--- src/rtl/uart_rx.sv ---
// -----------------------------------------------------------------------------
// uart_rx -- 8N1 serial receiver, LSB first, idle-high line.
//
// The line is brought into the clock domain by a two-flop synchronizer and
// then framed by a small FSM that finds the middle of the start bit and
// samples each following bit one bit period later.
//
// Parameters
//   CLK_FREQ  system clock frequency in Hz
//   BAUD      serial bit rate in bits/s (CPB = CLK_FREQ/BAUD clocks per bit)
//
// Ports
//   clk_i          system clock, all state on the rising edge
//   rst_i          asynchronous active-high reset
//   uart_txd_in_i  asynchronous serial input
//   byte_o         last correctly framed byte, held between done pulses
//   done_o         one-cycle pulse, byte_o updated in this cycle
//   busy_o         high whenever a frame is in progress (state not idle)
//   frame_err_o    one-cycle pulse when the stop bit samples low
// -----------------------------------------------------------------------------
module uart_rx #(
   parameter int unsigned CLK_FREQ = 100_000_000,
   parameter int unsigned BAUD     = 115200
) (
   input  logic       clk_i,
   input  logic       rst_i,
   input  logic       uart_txd_in_i,
   output logic [7:0] byte_o,
   output logic       done_o,
   output logic       busy_o,
   output logic       frame_err_o
);

   localparam int unsigned CPB  = CLK_FREQ / BAUD;
   localparam int unsigned HALF = CPB / 2;
   localparam int unsigned CntW = (CPB > 1) ? $clog2(CPB) : 1;

   localparam logic [CntW-1:0] HalfLast = CntW'(HALF - 1);
   localparam logic [CntW-1:0] BitLast  = CntW'(CPB - 1);

   typedef enum logic [2:0] {
      StIdle,
      StStart,
      StData,
      StStop,
      StWaitIdle
   } state_e;

   state_e          state_q, state_d;
   logic [1:0]      sync_q;
   logic            rx_s;
   logic [CntW-1:0] cnt_q, cnt_d;
   logic [2:0]      bit_q, bit_d;
   logic [7:0]      shift_q, shift_d;
   logic [7:0]      byte_q, byte_d;
   logic            done_q, done_d;
   logic            ferr_q, ferr_d;

   assign rx_s = sync_q[1];

   // State register: synchronizer resets to idle-high so reset never looks
   // like a falling edge.
   always_ff @(posedge clk_i or posedge rst_i) begin
      if (rst_i) begin
         state_q <= StIdle;
         sync_q  <= 2'b11;
         cnt_q   <= '0;
         bit_q   <= '0;
         shift_q <= '0;
         byte_q  <= '0;
         done_q  <= 1'b0;
         ferr_q  <= 1'b0;
      end else begin
         state_q <= state_d;
         sync_q  <= {sync_q[0], uart_txd_in_i};
         cnt_q   <= cnt_d;
         bit_q   <= bit_d;
         shift_q <= shift_d;
         byte_q  <= byte_d;
         done_q  <= done_d;
         ferr_q  <= ferr_d;
      end
   end

   // Next-state logic. cnt restarts from zero on every state change.
   always_comb begin
      state_d = state_q;
      cnt_d   = cnt_q + 1'b1;
      bit_d   = bit_q;
      shift_d = shift_q;
      byte_d  = byte_q;
      done_d  = 1'b0;
      ferr_d  = 1'b0;

      unique case (state_q)
         StIdle: begin
            cnt_d = '0;
            if (!rx_s) begin
               state_d = StStart;
            end
         end

         StStart: begin
            // Mid start bit: still low means a real start, high is a glitch.
            if (cnt_q == HalfLast) begin
               cnt_d = '0;
               if (!rx_s) begin
                  state_d = StData;
                  bit_d   = '0;
               end else begin
                  state_d = StIdle;
               end
            end
         end

         StData: begin
            if (cnt_q == BitLast) begin
               cnt_d          = '0;
               shift_d[bit_q] = rx_s;
               if (bit_q == 3'd7) begin
                  state_d = StStop;
                  bit_d   = '0;
               end else begin
                  bit_d = bit_q + 3'd1;
               end
            end
         end

         StStop: begin
            // Sampled mid stop bit; returning to idle here leaves half a bit
            // of margin so a back-to-back start bit is not missed.
            if (cnt_q == BitLast) begin
               cnt_d = '0;
               if (rx_s) begin
                  byte_d  = shift_q;
                  done_d  = 1'b1;
                  state_d = StIdle;
               end else begin
                  ferr_d  = 1'b1;
                  state_d = StWaitIdle;
               end
            end
         end

         StWaitIdle: begin
            // A low line here is the tail of a broken frame, not a new start.
            cnt_d = '0;
            if (rx_s) begin
               state_d = StIdle;
            end
         end

         default: begin
            state_d = StIdle;
            cnt_d   = '0;
         end
      endcase
   end

   // Outputs.
   always_comb begin
      busy_o      = (state_q != StIdle);
      byte_o      = byte_q;
      done_o      = done_q;
      frame_err_o = ferr_q;
   end

endmodule
--- config.mk ---
export PLATFORM = asap7
export DESIGN_NAME = uart_rx
export DESIGN_NICKNAME = d
export VERILOG_FILES = /design/src/rtl/uart_rx.sv
export SDC_FILE = /design/constraint.sdc
export NUM_CORES = 1
export LEC_CHECK = 0
export BUFFER_PORTS_ARGS = -buffer_cell BUFx2_ASAP7_75t_R
export CORE_ASPECT_RATIO = 1.5
export CORE_UTILIZATION = 64
export CORNER = TC
export CTS_CLUSTER_SIZE = 25
export DETAILED_ROUTE_END_ITERATION = 16
export HOLD_SLACK_MARGIN = 8.0
export PLACE_DENSITY_LB_ADDON = 0.2
export SLEW_MARGIN = 20
export SYNTH_ARGS = -nofsm -noshare
export SYNTH_HDL_FRONTEND = slang
export SYNTH_SLANG_ARGS = --single-unit
--- constraint.sdc ---
# times in ps, capacitances in fF
create_clock -name clk_i -period 675 [get_ports clk_i]
set_input_delay 33.75 -clock clk_i [delete_from_list [all_inputs] [get_ports clk_i]]
set_output_delay 33.75 -clock clk_i [all_outputs]
set_load 0.5 [all_outputs]
==> metrics.md, run 1 <==
| Metric | Value |
|---|---|
| Setup TNS | `0 ps` |
| Worst-path clk slew | `30 ps` |
| Outcome | `finished clean` |
| DRC errors left | `0` |
| Layout area overhead | `16.7%` |
| Largest net degree at the start of global routing | `37` |
| IO Port Bufs | `13` |
| Max cap viols | `0` |
| Mapped Cells | `189` |
| Simple-gate share of the synthesized area | `0.310` |
| Worst-skew pair later-pin latency | `~53 ps` |
| # IOs | `14` |
| Root buf cell | `BUFx2` |
| Remaining antenna violation count | `0` |
| CP startpoint kind | `flip-flop` |
| Crit Path Category | `reg2reg` |
| Worst-path fanout max | `6` |
| Max Slew Vio Count | `0` |
| Nets | `between 200 and 250` |
| ANT cells | `0` |
| Rows | `29` |
| Unrepaired setup endpoints after global routing | `no` |
| 1st-iter DRT viols | `54` |
| Grt ovf | `0` |
| Vias post-DR | `roughly 1800` |
| Ys async rst share | `1.00` |
| Pwr Density | `between 2000 and 2500 nW/µm²` |
| Tot GR Track Use | `0.0790` |
| Synthesized flop and latch total | `36` |
| Die span in x | `7.37 µm` |
| CTS tree | `built` |
| Maximum vdd drop | `about 1400 µV` |
| Largest family of logic cells by synthesized area | `simple AND/OR/NAND/NOR gates` |
| Share of layout cells above drive strength 1 | `0.243` |
| Vias per std cell | `6.01` |
| Sink Count | `36` |
| Final min period | `just under 300 ps` |
| Post-synthesis xor/xnor area fraction | `0.0116` |
| Highest Clock Rate | `approximately 3400 MHz` |
| Yosys warns | `1` |
| Seq/Total Area, Yosys | `0.494` |
| Post-route clock period utilization | `0.439` |
| HPWL Detailed | `334 µm` |
| Total Routed Length | `~430 µm` |
| Leakage power | `23.9 nW` |
| Power Total | `between 0.00007 and 0.00008 W` |
| Synth cell types | `30` |
| Worst slew pin tran | `~110 ps` |
| Die area | `about 74 µm²` |
| Adder-cell share of the synthesized area | `0` |
| Endpoints failing hold | `0` |
| CP arrival | `between 300 and 400 ps` |
| WL/cell | `approximately 1.4 µm` |
| Post-CTS Resized | `0` |
| Core ar. | `just over 40 µm²` |
| Setup crit end kind | `flip-flop` |
| Vias in the first global route | `1816` |
| Routability cong. | `0.547` |
| Die extent in y | `around 10 µm` |
| H-tree level count | `2` |
| Compound-Gate Fraction of Synth Area | `0.119` |
| Prevailing post-synth register cell | `DFFASRHQNx1` |
| Cts bufs inserted | `5` |
| Syn Area/Cell | `0.146 µm²` |
| First-pass GRT wire length | `roughly 750 µm` |
| Final Setup Violations | `0` |
| Fin Clk Skew | `5.72 ps` |
| Max_slew headroom | `0.670` |
| CP Data Required Time | `around 700 ps` |
| CTS Buffer Depth | `2` |
| DRT Pass-1 Iters | `2` |
| Min-Delay Path Class | `in2reg` |
| Fill cells | `203` |
| Starting Density | `0.667` |
| Cell area after synthesis | `between 20 and 30 µm²` |
per-stage QoR:
stage	setup WS (ps)	std cells	utilization	hold WS [ps]	area, µm²
after floorplan	393	224	-	23.4	29.2
after global placement	387	291	0.758	39.1	31.4
after detailed placement	382	291	0.758	39.3	31.4
after CTS	377	301	0.779	11.3	32.3
after global routing	368	301	0.779	8.88	32.3
final	378	301	0.779	12.0	32.3
worst max-delay path, stage by stage, from the launching register on:
cell and delay, ps:
DFFASRHQNx1 81, OR5x1 68, OR4x1 51, OR2x2 30, XOR2x2 33, AND2x2 19
report_power, final:
group / internal [W] / total [W] / switching (W)
Clock: 0.0000157 / 0.0000360 / 0.0000203
Sequential: 0.0000363 / 0.0000366 / 0.000000300
Combinational: 0.000000580 / 0.00000362 / 0.00000302
cell families (layout without fill, tap and decap cells):
group                     count (synthesis)  after routing
AOI/OAI and AO/OA                        30             30
xor gates and xnor gates                  2              2
buffers and inverters                    34             53
DFF                                      36             36
other                                     1             36
and+or+nand+nor                          86             86
cell usage after synthesis (2+ instances only):
cell	n	area, µm²
AND3x1	11	0.962
INVx1	29	1.27
AND4x1	8	0.816
XOR2x2	2	0.321
DFFASRHQNx1	36	13.6
AND2x4	2	0.292
AND5x1	8	0.933
NAND2x1	19	1.66
OR3x1	8	0.700
OA21x2	13	1.33
AOI21x1	4	0.467
NOR2x1	5	0.437
OR4x1	6	0.612
NOR2x2	3	0.437
OR5x1	2	0.233
OR2x2	6	0.525
AND2x2	5	0.437
BUFx3	2	0.175
AO21x1	6	0.525
OAI21x1	4	0.467
path summary, 6_finish.rpt:
kind / cells past startpoint / from / end / slack [ps]
worst max-delay path: 5 / cnt_q[0]$_DFF_PP0_ / cnt_q[9]$_DFF_PP0_ / 378
worst min-delay path: 3 / uart_txd_in_i / sync_q[0]$_DFF_PP1_ / 12
worst max register to register: 5 / cnt_q[0]$_DFF_PP0_ / cnt_q[9]$_DFF_PP0_ / 378
worst min register to register: 1 / sync_q[0]$_DFF_PP1_ / sync_q[1]$_DFF_PP1_ / 46
max in group asynchronous: 3 / rst_i / sync_q[0]$_DFF_PP1_ / 603
min in group asynchronous: 3 / rst_i / byte_o[1]$_DFFE_PP0P_ / 13
placed cells by master, fill, tap and decap left out, drive strengths merged, types with 2 or more instances in the layout:
master	n
OR3	8
TIEHI	36
XOR2	2
NAND2	19
OA21	13
AOI21	4
AO21	6
OR5	2
NOR2	8
DFFASRHQN	36
BUF	23
OR2	7
AND4	8
AND2	7
OAI21	4
OR4	7
AND3	11
AND5	9
INV	30
registers in the layout (all words and copies together) (netlist names):
name and cells:
bit_q 3, byte_o 8, cnt_q 10, done_o 1
frame_err_o 1, shift_q 8, state_q 3, sync_q 2
cell type report:
type                    count  area, µm²  area share
well taps                  58       1.69      0.0524
multi-input cells         118       12.2       0.378
clock inverters             1     0.0729     0.00226
flip-flops and latches     36       13.6       0.423
clock buffers               7      0.642      0.0199
inverters                  29       1.27      0.0393
tie cells                  36       1.57      0.0488
repair buffers             16       1.18      0.0366
routing by layer:
layer / routed length, µm / track usage / share of wire / vias up
M1: - / - / - / 717
M7: 0 / 0 / 0 / -
M4: 22 / 0.0200 / 0.051 / 17
M6: 0 / 0 / 0 / 0
M5: 12 / 0.0255 / 0.028 / 0
M3: 258 / 0.187 / 0.60 / 72
M2: 135 / 0.144 / 0.31 / 1004
timing repair:
item,CTS,global route
hold buffers,2,0
endpoints found under the hold margin,1,0
setup buffers,0,0
Power figures use the tool's default switching activity.
==> run 2: changes to the inputs <==
CORE_UTILIZATION = 60   (was 64)
clock period = 300 ps   (was 675 ps; I/O delays follow)
==> metrics.md, run 2 (synthesis results as in run 1) <==
| Metric | Value |
|---|---|
| Outcome | `finished clean (unchanged)` |
| Setup crit end kind | `flip-flop (unchanged)` |
| Hold path start | `uart_txd_in_i (unchanged)` |
| Worst-skew pair later-pin latency | `53 ps (about the same)` |
| Crit path cell chain | `OR2x2 -> OR5x1 -> OR4x1 -> OA21x2 -> NOR2x2 (was OR5x1 -> OR4x1 -> OR2x2 -> XOR2x2 -> AND2x2)` |
| Post-layout util | `0.742 (was 0.779)` |
| IO Port Bufs | `13 (unchanged)` |
| Die span in x | `7.54 µm (was 7.37 µm)` |
| Total Routed Length | `446 µm (was 430 µm)` |
| Largest register FFs | `10 (unchanged)` |
| Sequential Power Share | `0.471 (was 0.480)` |
| Net Sw Frac | `0.314 (was 0.309)` |
| Worst hold stages | `4 (was 3)` |
| Rows | `30 (was 29)` |
| Slowest stage cell on the critical path | `DFFASRHQNx1 (unchanged)` |
| Highest Clock Rate | `3490 MHz (was 3370 MHz)` |
| Remaining antenna violation count | `0 (unchanged)` |
| Pwr Density | `5250 nW/µm² (was 2360 nW/µm²)` |
| Flop2flop setup slack | `13 ps (was 378 ps)` |
| Net switching power | `0.0000546 W (was 0.0000236 W)` |
| CTS Hold Buffers Added | `5 (was 2)` |
| HPWL Detailed | `341 µm (was 334 µm)` |
| Combinational group share of total power | `0.056 (was 0.047)` |
| Max cap viols | `0 (unchanged)` |
| Commonest non-fill, non-tap cells in the layout | `DFFASRHQNx1 (36), TIEHIx1 (36), INVx1 (29) (unchanged)` |
| Leakage power | `25.4 nW (was 23.9 nW)` |
| # IOs | `14 (unchanged)` |
| 1st-iter DRT viols | `34 (was 54)` |
| Sink Count | `36 (unchanged)` |
| Placement Setup Slack | `16.8 ps (was 382 ps)` |
| First-pass GRT wire length | `743 µm (was 748 µm)` |
| WL/cell | `1.43 µm (about the same)` |
| Endpoints failing hold | `0 (unchanged)` |
| CP startpoint kind | `flip-flop (unchanged)` |
| Min-Delay Path Class | `in2reg (unchanged)` |
| R2r endpoint | `shift_q[3]$_DFFE_PP0P_ (was cnt_q[9]$_DFF_PP0_)` |
| DRC errors left | `0 (unchanged)` |
| Fin Clk Skew | `5.51 ps (was 5.72 ps)` |
| CP Data Required Time | `336 ps (was 713 ps)` |
| Design internal power | `0.000119 W (was 0.0000526 W)` |
| Worst r2r path cells | `5 (unchanged)` |
| Fill cells | `266 (was 203)` |
| Layout area overhead | `19.8% (was 16.7%)` |
| Final min period | `287 ps (was 297 ps)` |
| Core ar. | `44.6 µm² (was 41.4 µm²)` |
| Unrepaired setup endpoints after global routing | `no (unchanged)` |
| CTS Buffer Depth | `2 (unchanged)` |
| Nets | `254 (was 245)` |
| Reg2reg start | `cnt_q[8]$_DFF_PP0_ (was cnt_q[0]$_DFF_PP0_)` |
| Worst slew pin tran | `126 ps (was 106 ps)` |
| Power Total | `0.000174 W (was 0.0000763 W)` |
| Vias per std cell | `5.97 (was 6.01)` |
| Setup Fix Bufs, Post-CTS | `0 (unchanged)` |
| Levels on crit path | `5 (unchanged)` |
| Root buf cell | `BUFx2 (unchanged)` |
| Starting Density | `0.620 (was 0.667)` |
| ANT cells | `0 (unchanged)` |
| Final Setup Violations | `0 (unchanged)` |
| Cts bufs inserted | `5 (unchanged)` |
| Clock share of power | `0.473 (was 0.472)` |
| Max_slew headroom | `0.606 (was 0.670)` |
| CP top delay family | `simple AND/OR/NAND/NOR gates (unchanged)` |
| Maximum vdd drop | `3960 µV (was 1440 µV)` |
| Largest net degree at the start of global routing | `24 (was 37)` |
| Post-route clock period utilization | `0.956 (was 0.439)` |
| Grt ovf | `0 (unchanged)` |
| Crit Path Category | `reg2reg (unchanged)` |
| Vias in the first global route | `1773 (was 1816)` |
| Setup TNS | `0 ps (unchanged)` |
| Crit path buf inv count | `0 (unchanged)` |
| CTS tree | `built (unchanged)` |
| CP arrival | `323 ps (was 334 ps)` |
| Die extent in y | `10.3 µm (was 10.0 µm)` |
| Worst-path clk slew | `31 ps (was 30 ps)` |
| Worst-path fanout max | `5 (was 6)` |
| Routability cong. | `0.518 (was 0.547)` |
| Largest incremental delay on the critical path | `82 ps (was 81 ps)` |
| H-tree level count | `2 (unchanged)` |
| Max Slew Vio Count | `0 (unchanged)` |
| Setup ws final | `13.1 ps (was 378 ps)` |
| Tot GR Track Use | `0.0716 (was 0.0790)` |
| Endpoint, Worst Hold | `sync_q[0]$_DFF_PP1_ (unchanged)` |
| Largest Register | `cnt_q (unchanged)` |
| Post-CTS Resized | `0 (unchanged)` |
| Die area | `77.8 µm² (was 74.0 µm²)` |
| Share of layout cells above drive strength 1 | `0.270 (was 0.243)` |
| DRT Pass-1 Iters | `2 (unchanged)` |
| Vias post-DR | `1862 (was 1810)` |
## run 2: how the worst max path moves through the flow
stage	startpoint	endpoint	slack (ps)
after global routing	cnt_q[1]$_DFF_PP0_	byte_o[6]$_DFFE_PP0P_	6
after detailed placement	cnt_q[8]$_DFF_PP0_	shift_q[7]$_DFFE_PP0P_	17
final	cnt_q[8]$_DFF_PP0_	shift_q[3]$_DFFE_PP0P_	13
after CTS	cnt_q[8]$_DFF_PP0_	shift_q[7]$_DFFE_PP0P_	13
after global placement	cnt_q[8]$_DFF_PP0_	shift_q[7]$_DFFE_PP0P_	20
after floorplan	cnt_q[0]$_DFF_PP0_	cnt_q[9]$_DFF_PP0_	18
## run 2: per-layer routing
layer  vias up  track usage  wire length [µm]
M4          14       0.0205                27
M7           -            0                 0
M3          74        0.166               259
M1         735            -                 -
M2        1039        0.131               145
M6           0            0                 0
M5           0       0.0265                13
## run 2: per-stage QoR
stage	hold slack [ps]	instance area, µm²	instances
5_1_grt	8.13	33.1	312
6_report	10.9	33.1	312
4_1_cts	8.61	33.1	312
3_5_place_dp	20.5	32.0	299
3_3_place_gp	20.4	32.0	299
2_1_floorplan	4.62	29.2	224
## run 2: area by class of cell
type	count	area [µm²]	area share
timing repair buffer	25	1.98	0.0599
tie	36	1.57	0.0475
tap	60	1.75	0.0528
inverter	29	1.27	0.0383
clock inverter	1	0.0729	0.00220
sequential	36	13.6	0.412
multi-input combinational	118	12.2	0.368
clock buffer	7	0.642	0.0194
## run 2: power by group through the flow
stage          sequential (W)  combinational, W  clock (W)
2_1_floorplan       0.0000849        0.00000705          0
3_3_place_gp        0.0000850        0.00000852          0
3_5_place_dp        0.0000850        0.00000854          0
4_1_cts             0.0000820        0.00000961  0.0000825
5_1_grt             0.0000820         0.0000105  0.0000861
6_report            0.0000820        0.00000978  0.0000823
## run 2: worst reg2reg max path, stage by stage, from the launching register on
cell         delay [ps]
DFFASRHQNx1          82
OR2x2                32
OR5x1                61
OR4x1                54
OA21x2               32
NOR2x2               10
==> run 3: changes to the inputs <==
CORE_UTILIZATION = 62   (was 60)
CTS_BUF_LIST = BUFx8_ASAP7_75t_R   (was default)
==> metrics.md, run 3 (synthesis results as in run 1) <==
| Metric | Value |
|---|---|
| Outcome | `finished clean (unchanged)` |
| Highest Clock Rate | `3440 MHz (was 3490 MHz)` |
| First-pass GRT wire length | `783 µm (was 743 µm)` |
| Largest net degree at the start of global routing | `25 (was 24)` |
| Max Slew Vio Count | `0 (unchanged)` |
| 1st-iter DRT viols | `24 (was 34)` |
| Placed cells | `296 (was 299)` |
| Vias post-DR | `1837 (was 1862)` |
| Worst slew pin tran | `112 ps (was 126 ps)` |
| Die span in x | `7.45 µm (was 7.54 µm)` |
| Sink Count | `36 (unchanged)` |
| H-tree level count | `2 (unchanged)` |
| Worst-skew pair later-pin latency | `47 ps (was 53 ps)` |
| Rows | `29 (was 30)` |
| Starting Density | `0.654 (was 0.620)` |
| Min-Delay Path Class | `in2async (was in2reg)` |
| Layout area overhead | `20.0% (was 19.8%)` |
| Max_slew headroom | `0.651 (was 0.606)` |
| CTS tree | `built (unchanged)` |
| Final min period | `291 ps (was 287 ps)` |
| Vias per std cell | `5.96 (was 5.97)` |
| ANT cells | `0 (unchanged)` |
| Max cap viols | `0 (unchanged)` |
| Share of layout cells above drive strength 1 | `0.260 (was 0.270)` |
| Tot GR Track Use | `0.0794 (was 0.0716)` |
| CP Data Required Time | `330 ps (was 336 ps)` |
| Worst-path clk slew | `15 ps (was 31 ps)` |
| DRC errors left | `0 (unchanged)` |
| DRT Pass-1 Iters | `3 (was 2)` |
| Grt ovf | `0 (unchanged)` |
| Final Setup Violations | `0 (unchanged)` |
| CP startpoint kind | `flip-flop (unchanged)` |
| Largest Register | `cnt_q (unchanged)` |
| Endpoints failing hold | `0 (unchanged)` |
| IO Port Bufs | `13 (unchanged)` |
| Pwr Density | `6030 nW/µm² (was 5250 nW/µm²)` |
| Crit Path Category | `reg2reg (unchanged)` |
| Setup TNS | `0 ps (unchanged)` |
| Leakage power | `25.5 nW (was 25.4 nW)` |
| Largest register FFs | `10 (unchanged)` |
| Post-route clock period utilization | `0.969 (was 0.956)` |
| Commonest non-fill, non-tap cells in the layout | `DFFASRHQNx1 (36), TIEHIx1 (36), INVx1 (30) (was DFFASRHQNx1 (36), TIEHIx1 (36), INVx1 (29))` |
| Total Routed Length | `457 µm (was 446 µm)` |
| HPWL Detailed | `365 µm (was 341 µm)` |
| CTS Buffer Depth | `2 (unchanged)` |
| Nets | `252 (was 254)` |
| CP arrival | `321 ps (was 323 ps)` |
| Setup Fix Bufs, Post-CTS | `0 (unchanged)` |
| Cts bufs inserted | `5 (unchanged)` |
| Root buf cell | `BUFx8 (was BUFx2)` |
| Die area | `75.8 µm² (was 77.8 µm²)` |
| Vias in the first global route | `1836 (was 1773)` |
| Setup crit end kind | `flip-flop (unchanged)` |
| Worst-path fanout max | `5 (unchanged)` |
| Remaining antenna violation count | `0 (unchanged)` |
| # IOs | `14 (unchanged)` |
| Maximum vdd drop | `3670 µV (was 3960 µV)` |
| Unrepaired setup endpoints after global routing | `no (unchanged)` |
| Finished Layout Cells | `308 (was 312)` |
| Core ar. | `42.3 µm² (was 44.6 µm²)` |
| WL/cell | `1.48 µm (was 1.43 µm)` |
| Fin Clk Skew | `2.22 ps (was 5.51 ps)` |
| Routability cong. | `0.505 (was 0.518)` |
| Die extent in y | `10.2 µm (was 10.3 µm)` |
-- run 3: cell types whose count changed in the layout (fill, tap and decap cells not counted), sizes merged --
cell,previous run,this run
INV,30,32
BUF,32,28
-- run 3: final cells by class --
cell class	count	area, µm²
sequential	36	13.6
multi-input combinational	118	12.2
fill	205	9.10
timing repair buffer	23	1.76
tap	58	1.69
tie	36	1.57
inverter	29	1.27
clock buffer	5	0.875
clock inverter	3	0.175
-- run 3: worst paths after layout --
kind                                          endpoint  cells past startpoint                 from  slack (ps)
worst max-delay path            shift_q[7]$_DFFE_PP0P_                      5   cnt_q[8]$_DFF_PP0_           9
worst min-delay path             frame_err_o$_DFF_PP0_                      3                rst_i           9
worst max register to register  shift_q[7]$_DFFE_PP0P_                      5   cnt_q[8]$_DFF_PP0_           9
worst min register to register     sync_q[1]$_DFF_PP1_                      1  sync_q[0]$_DFF_PP1_          47
max in group asynchronous         bit_q[0]$_DFFE_PP0P_                      4                rst_i         202
min in group clk_i                 sync_q[0]$_DFF_PP1_                      4        uart_txd_in_i          20
-- run 3: power breakdown --
part	leakage, nW	total, W	switching, W	internal [W]
combinational	18.9	0.00000936	0.00000747	0.00000187
clock	1.35	0.000108	0.0000482	0.0000594
sequential	5.33	0.0000830	0.000000296	0.0000827
total	25.5	0.000200	0.0000560	0.000144
-- run 3: worst max-delay path, stage by stage, from the launching register on --
cell         delay, ps
DFFASRHQNx1         79
OR2x2               32
OR5x1               63
OR4x1               55
OA21x2              34
NOR2x2              10
-- run 3: repair_timing --
action / CTS / global route
endpoints found under the hold margin: 13 / 0
resized for setup: 0 / 0
hold buffers: 4 / 0
-- run 3: metrics by stage --
step	area [µm²]	hold WS, ps	utilization	worst slack [ps]	total power [W]
floorplan	29.2	4.62	-	18.3	0.0000919
global placement	31.8	20.4	0.753	19.4	0.0000932
detailed placement	31.8	20.6	0.753	12.0	0.0000933
CTS	33.2	8.91	0.785	11.1	0.000200
global route	33.2	10.4	0.785	5.07	0.000206
finish	33.2	8.89	0.785	9.24	0.000200
-- run 3: per-layer routing --
metal / routed length, µm / global-route usage / vias up
M4: 22 / 0.0144 / 13
M2: 141 / 0.138 / 1016
M3: 279 / 0.198 / 77
M5: 13 / 0.0306 / 0
M7: 0 / 0 / -
M6: 0 / 0 / 0
M1: - / - / 731
